<file path="src/rtl/param_register_file.sv">
// Parametrised register file: two combinational read ports (port 2 can be forced to R0),
// double-word writes into R0 plus write_address, optional write bypass and a sequenced bulk clear.
module param_register_file #(
  parameter int DATA_W = 16,
  parameter int ADDR_W = 4,
  parameter int BYPASS = 1
) (
  input  logic                  clk,
  input  logic                  rst,
  input  logic                  halt_sys,
  input  logic                  R0_read,
  input  logic [ADDR_W-1:0]     ra1,
  input  logic [ADDR_W-1:0]     ra2,
  input  logic                  write_en,
  input  logic                  R0_en,
  input  logic [ADDR_W-1:0]     write_address,
  input  logic [2*DATA_W-1:0]   write_data,
  input  logic                  clr_req,
  output logic [DATA_W-1:0]     rd1,
  output logic [DATA_W-1:0]     rd2,
  output logic                  clr_busy,
  output logic                  wr_dropped
);

  localparam int DEPTH = 2**ADDR_W;

  typedef enum logic {IDLE, CLEAR} state_t;

  state_t              state, state_nxt;
  logic [ADDR_W-1:0]   ptr, ptr_nxt;
  logic [DATA_W-1:0]   regs [DEPTH];
  logic [DATA_W-1:0]   wd_hi, wd_lo;
  logic [ADDR_W-1:0]   ra2_sel;
  logic                clr_start, clr_step, wr_eff, drop_nxt;

  assign wd_hi   = write_data[2*DATA_W-1:DATA_W];
  assign wd_lo   = write_data[DATA_W-1:0];
  assign ra2_sel = R0_read ? '0 : ra2;

  always_comb begin
    state_nxt = state;
    ptr_nxt   = ptr;
    clr_start = 1'b0;
    clr_step  = 1'b0;
    case (state)
      IDLE: begin
        if (clr_req && !halt_sys) begin
          clr_start = 1'b1;
          state_nxt = CLEAR;
          ptr_nxt   = '0;
        end
      end
      CLEAR: begin
        if (!halt_sys) begin
          clr_step = 1'b1;
          if (ptr == ADDR_W'(DEPTH-1)) begin
            state_nxt = IDLE;
            ptr_nxt   = '0;
          end else begin
            ptr_nxt = ptr + ADDR_W'(1);
          end
        end
      end
      default: state_nxt = IDLE;
    endcase
  end

  // A starting clear takes priority over a write arriving in the same cycle.
  assign wr_eff   = write_en && !halt_sys && (state == IDLE) && !clr_start;
  assign drop_nxt = write_en && !halt_sys && ((state == CLEAR) || clr_start);

  always_ff @(posedge clk or posedge rst) begin
    if (rst) begin
      state      <= IDLE;
      ptr        <= '0;
      wr_dropped <= 1'b0;
    end else begin
      state      <= state_nxt;
      ptr        <= ptr_nxt;
      wr_dropped <= drop_nxt;
    end
  end

  // Low word is written after the high word so it wins when write_address is R0.
  always_ff @(posedge clk or posedge rst) begin
    if (rst) begin
      for (int i = 0; i < DEPTH; i++) regs[i] <= '0;
    end else begin
      if (clr_step) regs[ptr] <= '0;
      if (wr_eff) begin
        if (R0_en) regs[0] <= wd_hi;
        regs[write_address] <= wd_lo;
      end
    end
  end

  always_comb begin
    rd1 = regs[ra1];
    rd2 = regs[ra2_sel];
    if ((BYPASS != 0) && wr_eff) begin
      if (ra1 == write_address)       rd1 = wd_lo;
      else if (R0_en && ra1 == '0)    rd1 = wd_hi;
      if (ra2_sel == write_address)   rd2 = wd_lo;
      else if (R0_en && ra2_sel == '0) rd2 = wd_hi;
    end
  end

  assign clr_busy = (state == CLEAR);

endmodule

</file>
<file path="config.mk">
export PLATFORM = asap7
export DESIGN_NAME = param_register_file
export DESIGN_NICKNAME = d
export VERILOG_FILES = /design/src/rtl/param_register_file.sv
export SDC_FILE = /design/constraint.sdc
export NUM_CORES = 1
export LEC_CHECK = 0
export BUFFER_PORTS_ARGS = -buffer_cell BUFx2_ASAP7_75t_R
export CAP_MARGIN = 10
export CELL_PAD_IN_SITES_DETAIL_PLACEMENT = 0
export CELL_PAD_IN_SITES_GLOBAL_PLACEMENT = 1
export CORE_UTILIZATION = 35
export CORNER = TC
export CTS_CLUSTER_DIAMETER = 8
export DETAILED_ROUTE_END_ITERATION = 8
export PLACE_DENSITY = 0.73
export SYNTH_ARGS = -nofsm -noshare
export SYNTH_HDL_FRONTEND = slang
export SYNTH_SLANG_ARGS = --single-unit
</file>
<file path="constraint.sdc">
# times in ps, capacitances in fF
create_clock -name clk -period 2570 [get_ports clk]
set_input_delay 642.5 -clock clk [delete_from_list [all_inputs] [get_ports clk]]
set_output_delay 642.5 -clock clk [all_outputs]
set_load 3 [all_outputs]
</file>
==> results.cfg, run 1 <==
[timing]
whs_ps = 64.6
grt_setup_unrepaired = false
worst_pin_slew_ps = 339
finalCriticalPeriod_ps = 1731
tns_ps = 0
setup_viol = 0
max_freq_mhz = 578
relSlewSlack = -0.0605
slew_violations = 30
finClkSkew_ps = 11.1
hold_violations = 0
post-route-period-util = 0.674

[cells_and_area]
area_delta_synth_final_pct = 7.98
diodes = 0
nFillCells = 3835
fin_nets = 2404
fin_util = 0.381
layout-drive-gt1-share = 0.253
fin_area_sq_um = 296

[worst_setup_path]
crit_fanout = 64
worst_path_dominant_cell_family = buffers and inverters
cp.required_ps = 1928
cp_common_cell = BUFx2
start_kind = primary input
critPathArrivalTime_ps = 1089
cp_cell_sequence = BUFx2 > BUFx3 > INVx2 > OR4x1 > AO33x2 > INVx3 > AO21x1 > AO32x1 > BUFx2
worst_setup_path_end_kind = output port
slowest_delay_ps = 77
path_class = primary input to output port
cpMaxStageDelayCell = AO33x2
cp.buffers_inverters = 5

[floorplan]
die-area_sq_um = 900
dieWidth_um = 30.0
coreArea_sq_um = 778
io_pins = 85
rows = 103
chipHeight_um = 30.0
initial_core_util = 0.353

[route]
wl_per_cell_um = 3.38
vias_per_cell = 8.70
drc_errors = 0
first_pass_iters = 5
drt-initial-drc-count = 772
antenna_left = 0
vias = 22900
wl_um = 8910

[clock_tree]
path_clk_slew_ps = 14
cts_setup_buffers = 0
clockRootBuffer = BUFx8
htree_levels = 1
clk-insertion-delay-late_ps = 103
cts_hold_buf = 0
post_cts_resized = 0
clock_path_buffers = 3
numCtsBuffers = 30
clkSinkCount = 262
cts_tree = built

[power]
vdd_drop_max_mv = 1.04
power_switching_share = 0.363
finalPower_uw = 624
p_seq_frac = 0.381
clkPwrFrac = 0.239
p_comb_frac = 0.380
power_switching_uw = 227
powerDensity_mw_per_mm2 = 2110
leakagePower_uw = 0.209
intPower_uw = 397

[synthesis]
yosysWarnings = 1
avgSynthCellArea_sq_um = 0.126
yosysMostFrequentCell = AO21x1
netlist_area_sq_um = 274
synth-seq-cells = 262
synthFlopType = DFFASRHQNx1
synth_top_cells_by_area = DFFASRHQNx1 36%, AO21x1 8.5%, OA21x2 7.8%
synthCells = 2187
ys_async_sr_fraction = 1.00
netlist_top_cells_count = 268 x AO21x1, 262 x DFFASRHQNx1, 251 x INVx1, 209 x OA21x2, 187 x BUFx2
seq_area_frac_synth = 0.362
synth_top_area_share = 0.362
yosys.area.top_type = DFFASRHQNx1
yosys.cell_types.count = 35

[place]
placed_area_sq_um = 284
port_buffers = 84
gp_congestion = 0.601
dp_hpwl_um = 5480

[grt]
gr-usage-m2 = 0.271
grt.total_usage = 0.115
overflow = 0
grt_max_degree = 143
top_usage_layer = M2
grt_pass1_vias = 19200
m3_usage = 0.229
grt_pass1_wl_um = 12600
grt_use_m4 = 0.0430

[job]
maxCapViolations = 0

[run_status]
status = finished, violations left
violations = max-slew violations

[hold_path]
hold_path_class = register to register
==> cells in the final DEF (no fill, tap or decap), types with 7 or more instances in the layout <==
cell         count
AND2x2          32
BUFx3           25
AO21x1         268
OA21x2         209
TIEHIx1        262
AND3x1          79
OA22x2          29
AO221x1         13
OR4x1           12
NAND2x1        169
AND4x1           8
DFFASRHQNx1    262
AOI21x1         13
BUFx2           82
OR2x2            7
NOR2x1          31
OAI22x1         58
AO32x1          30
INVx6            8
BUFx16f         27
OR3x1          162
OA211x2        137
OAI21x1        149
INVx1          249
==> final timing paths <==
check | start | end | slack (ps) | cells past startpoint
min in group asynchronous | rst | regs[26]$_DFF_PP0_ | 554 | 2
max in group asynchronous | rst | regs[226]$_DFF_PP0_ | 1804 | 3
setup reg to reg | clr_busy$_DFF_PP0_ | regs[135]$_DFF_PP0_ | 2069 | 7
hold reg to reg | regs[244]$_DFF_PP0_ | regs[244]$_DFF_PP0_ | 65 | 1
setup / recovery | ra2[1] | rd2[3] | 839 | 9
hold / removal | regs[244]$_DFF_PP0_ | regs[244]$_DFF_PP0_ | 65 | 1
==> flip-flops by register name (all words and copies together), names as in the netlist <==
register	flops
wr_dropped	1
clr_busy	1
regs	256
ptr	4
==> worst register-to-register path, delay by kind of cell (launching register included) <==
kind | cells | stage delay (ps)
flops | 1 | 82
simple gates | 2 | 203
compound gates | 2 | 53
buf+inv | 3 | 137
==> stage by stage <==
stage,cells,setup WS [ps]
finish,2634,839
global route,2634,831
CTS,2634,861
detailed placement,2579,862
global placement,2579,867
floorplan,2448,1055
==> cell families (layout without fill, tap and decap cells) <==
logic type | count (synthesis) | in the layout | share of synthesized area
AO/OA/AOI/OAI | 913 | 913 | 0.360
XOR/XNOR | 7 | 7 | 0.00409
other | 1 | 262 | 0.000159
buffers and inverters | 494 | 422 | 0.108
AND/OR/NAND/NOR | 510 | 510 | 0.165
flip-flops | 262 | 262 | 0.362
==> routing by layer <==
layer | routed length, um | vias to the layer above
M2 | 3120 | 13000
M7 | 0 | -
M1 | - | 7708
M5 | 228 | 0
M4 | 1370 | 183
M6 | 0 | 0
M3 | 4200 | 2016
==> layout make-up <==
type / count / area (sq um) / area share
clock buffer: 34 / 9.91 / 0.0334
clock inverter: 21 / 2.62 / 0.00885
inverter: 256 / 11.4 / 0.0383
multi-input combinational: 1430 / 145 / 0.491
sequential: 262 / 99.3 / 0.335
tap: 258 / 7.52 / 0.0254
tie: 262 / 11.5 / 0.0387
timing repair buffer: 111 / 8.76 / 0.0296
==> power by group through the flow <==
stage	Clock, uW	Sequential, uW	Combinational [uW]
6_report	149	237	237
3_3_place_gp	0	238	232
2_1_floorplan	0	231	209
3_5_place_dp	0	239	234
4_1_cts	150	237	235
5_1_grt	155	241	248
No activity file was read; power rests on OpenSTA's default activity.
==> inputs of run 2 (changes only) <==
- ABC_AREA: unset -> 1
- PLACE_DENSITY: 0.73 -> 0.76
- clock period: 2570 -> 1564 ps (I/O delays scaled with it)
==> results.cfg, run 2 <==
[synthesis]
yosys.area.top_type = DFFASRHQNx1
synth_top_area_share = 0.312
synth_top_cells_by_area = DFFASRHQNx1 31%, AO21x1 12%, NAND2x1 11%
synth-simple-area-share = 0.272
synth_compound_area_frac = 0.328
seq_area_frac_synth = 0.312
avgSynthCellArea_sq_um = 0.119
synth_comb_area_leader = compound AO/OA/AOI/OAI gates
ys_async_sr_fraction = 1.00
netlist_top_cells_count = 445 x AO21x1, 414 x NAND2x1, 405 x NOR2x1, 262 x DFFASRHQNx1, 243 x AOI21x1
yosysWarnings = 1
synth_fa_ha_area_frac = 0
yosysMostFrequentCell = AO21x1
synth-xor-area-share = 0.00454
synthFlopType = DFFASRHQNx1
yosys.cell_types.count = 28
synth-seq-cells = 262
netlist_area_sq_um = 318
synthCells = 2674

[timing]
relSlewSlack = -0.0559
worst_pin_slew_ps = 338
tns_ps = 0
finClkSkew_ps = 14.8
finalCriticalPeriod_ps = 1335
max_freq_mhz = 749
hold_violations = 0
post-route-period-util = 0.854
slew_violations = 40
worst_slack_ps = 229
whs_ps = 77.0
grt_setup_unrepaired = false
setup_viol = 0

[grt]
grt.total_usage = 0.111
grt_pass1_vias = 21400
overflow = 0
grt_max_degree = 107
grt_pass1_wl_um = 14000

[floorplan]
io_pins = 85
initial_core_util = 0.353
dieWidth_um = 32.1
die-area_sq_mm = 0.00103
rows = 111
coreArea_sq_um = 901
chipHeight_um = 32.1

[cells_and_area]
fin_nets = 2901
final_cell_mix = 445 x AO21x1, 414 x NAND2x1, 405 x NOR2x1
top_regs = regs (256), ptr (4)
area_delta_synth_final_pct = 8.09
max_flop_register = regs
diodes = 0
layout-drive-gt1-share = 0.134
largest_reg_flops = 256
final_common_cell = AO21x1

[route]
wl_m3_um = 4690
first_pass_iters = 4
wl_um = 9800
wl_m4_um = 1170
vias_per_cell = 8.07
antenna_left = 0
drt-m2-wl_um = 3740
drc_errors = 0
drt-initial-drc-count = 507
vias = 25400
wl_per_cell_um = 3.11

[worst_setup_path]
cp.required_ps = 1173
cpMaxStageDelayCell = INVx2
critPathArrivalTime_ps = 944
slowest_delay_ps = 164
critPathLaunch = R0_read
worst_setup_path_end_kind = output port
reg2reg_from = ptr[2]$_DFFE_PP0P_
crit_fanout = 33
path_class = primary input to output port
cp_cell_sequence = BUFx2 > INVx3 > NAND2x2 > INVx2 > AOI21x1 > OAI21x1 > NAND2x1 > NAND2x1 > NAND2x1 > OAI21x1 > BUFx2
cp_common_cell = NAND2x1
start_kind = primary input

[clock_tree]
post_cts_resized = 0
clockRootBuffer = BUFx8
path_clk_slew_ps = 13
clock_path_buffers = 3
htree_levels = 1
cts_tree = built
clk-insertion-delay-late_ps = 106
clkSinkCount = 262
cts_hold_buf = 0
numCtsBuffers = 29
cts_setup_buffers = 0

[power]
powerDensity_mw_per_mm2 = 2520
p_seq_frac = 0.311
clkPwrFrac = 0.285
p_comb_frac = 0.404
intPower_uw = 501
power_switching_share = 0.422
power_switching_uw = 366
leakagePower_uw = 0.247
vdd_drop_max_mv = 1.08

[run_status]
status = finished, violations left
violations = max-slew violations

[job]
maxCapViolations = 0

[hold_path]
min-delay-start = regs[241]$_DFF_PP0_
hold_path_class = register to register

[place]
dp_hpwl_um = 6280
port_buffers = 84
place_ws_ps = 251
gp_congestion = 0.596
run 2: path summary, 6_finish.rpt:
check,cells past startpoint,end,slack (ps)
setup / recovery,11,rd2[5],229
hold / removal,2,regs[241]$_DFF_PP0_,77
setup reg to reg,6,regs[90]$_DFF_PP0_,1092
hold reg to reg,2,regs[241]$_DFF_PP0_,77
max in group asynchronous,4,regs[3]$_DFF_PP0_,1007
min in group asynchronous,2,regs[150]$_DFF_PP0_,302
run 2: cell families after synthesis:
kind of cell,after synthesis
buffers and inverters,439
AO/OA/AOI/OAI,1025
other,1
XOR/XNOR,9
flip-flops,262
AND/OR/NAND/NOR,938
run 2: per-layer routing:
layer,vias to the layer above,GRT usage,share of wire
M1,8823,-,-
M2,14600,0.281,0.38
M3,1868,0.221,0.48
M4,146,0.0243,0.12
M5,2,0.0158,0.020
M6,0,0,0
M7,-,0,0
run 2: final cells by class:
cell class                 count  area (sq um)
clock buffer                  32          9.32
timing repair buffer         111          8.95
sequential                   262          99.3
fill                        4521           558
multi-input combinational   1972           192
tap                          278          8.11
clock inverter                21          4.93
inverter                     212          9.46
tie                          262          11.5
run 2: worst max-delay path, delay by kind of cell:
family / cells / cell delay (ps)
simple gates: 4 / 195
buf+inv: 4 / 242
compound gates: 3 / 85
run 2: metrics by stage:
stage	area [sq um]	power, uW	cells	utilization
2_1_floorplan	330	564	2935	-
3_3_place_gp	330	618	3097	0.366
3_5_place_dp	330	619	3097	0.366
4_1_cts	344	865	3150	0.381
5_1_grt	344	894	3150	0.381
6_report	344	868	3150	0.381
run 2: power by group through the flow:
stage | combinational (uW) | sequential, uW | clock (uW)
floorplan | 302 | 262 | 0
global placement | 345 | 273 | 0
detailed placement | 347 | 272 | 0
CTS | 348 | 269 | 248
global route | 365 | 273 | 256
finish | 351 | 270 | 247
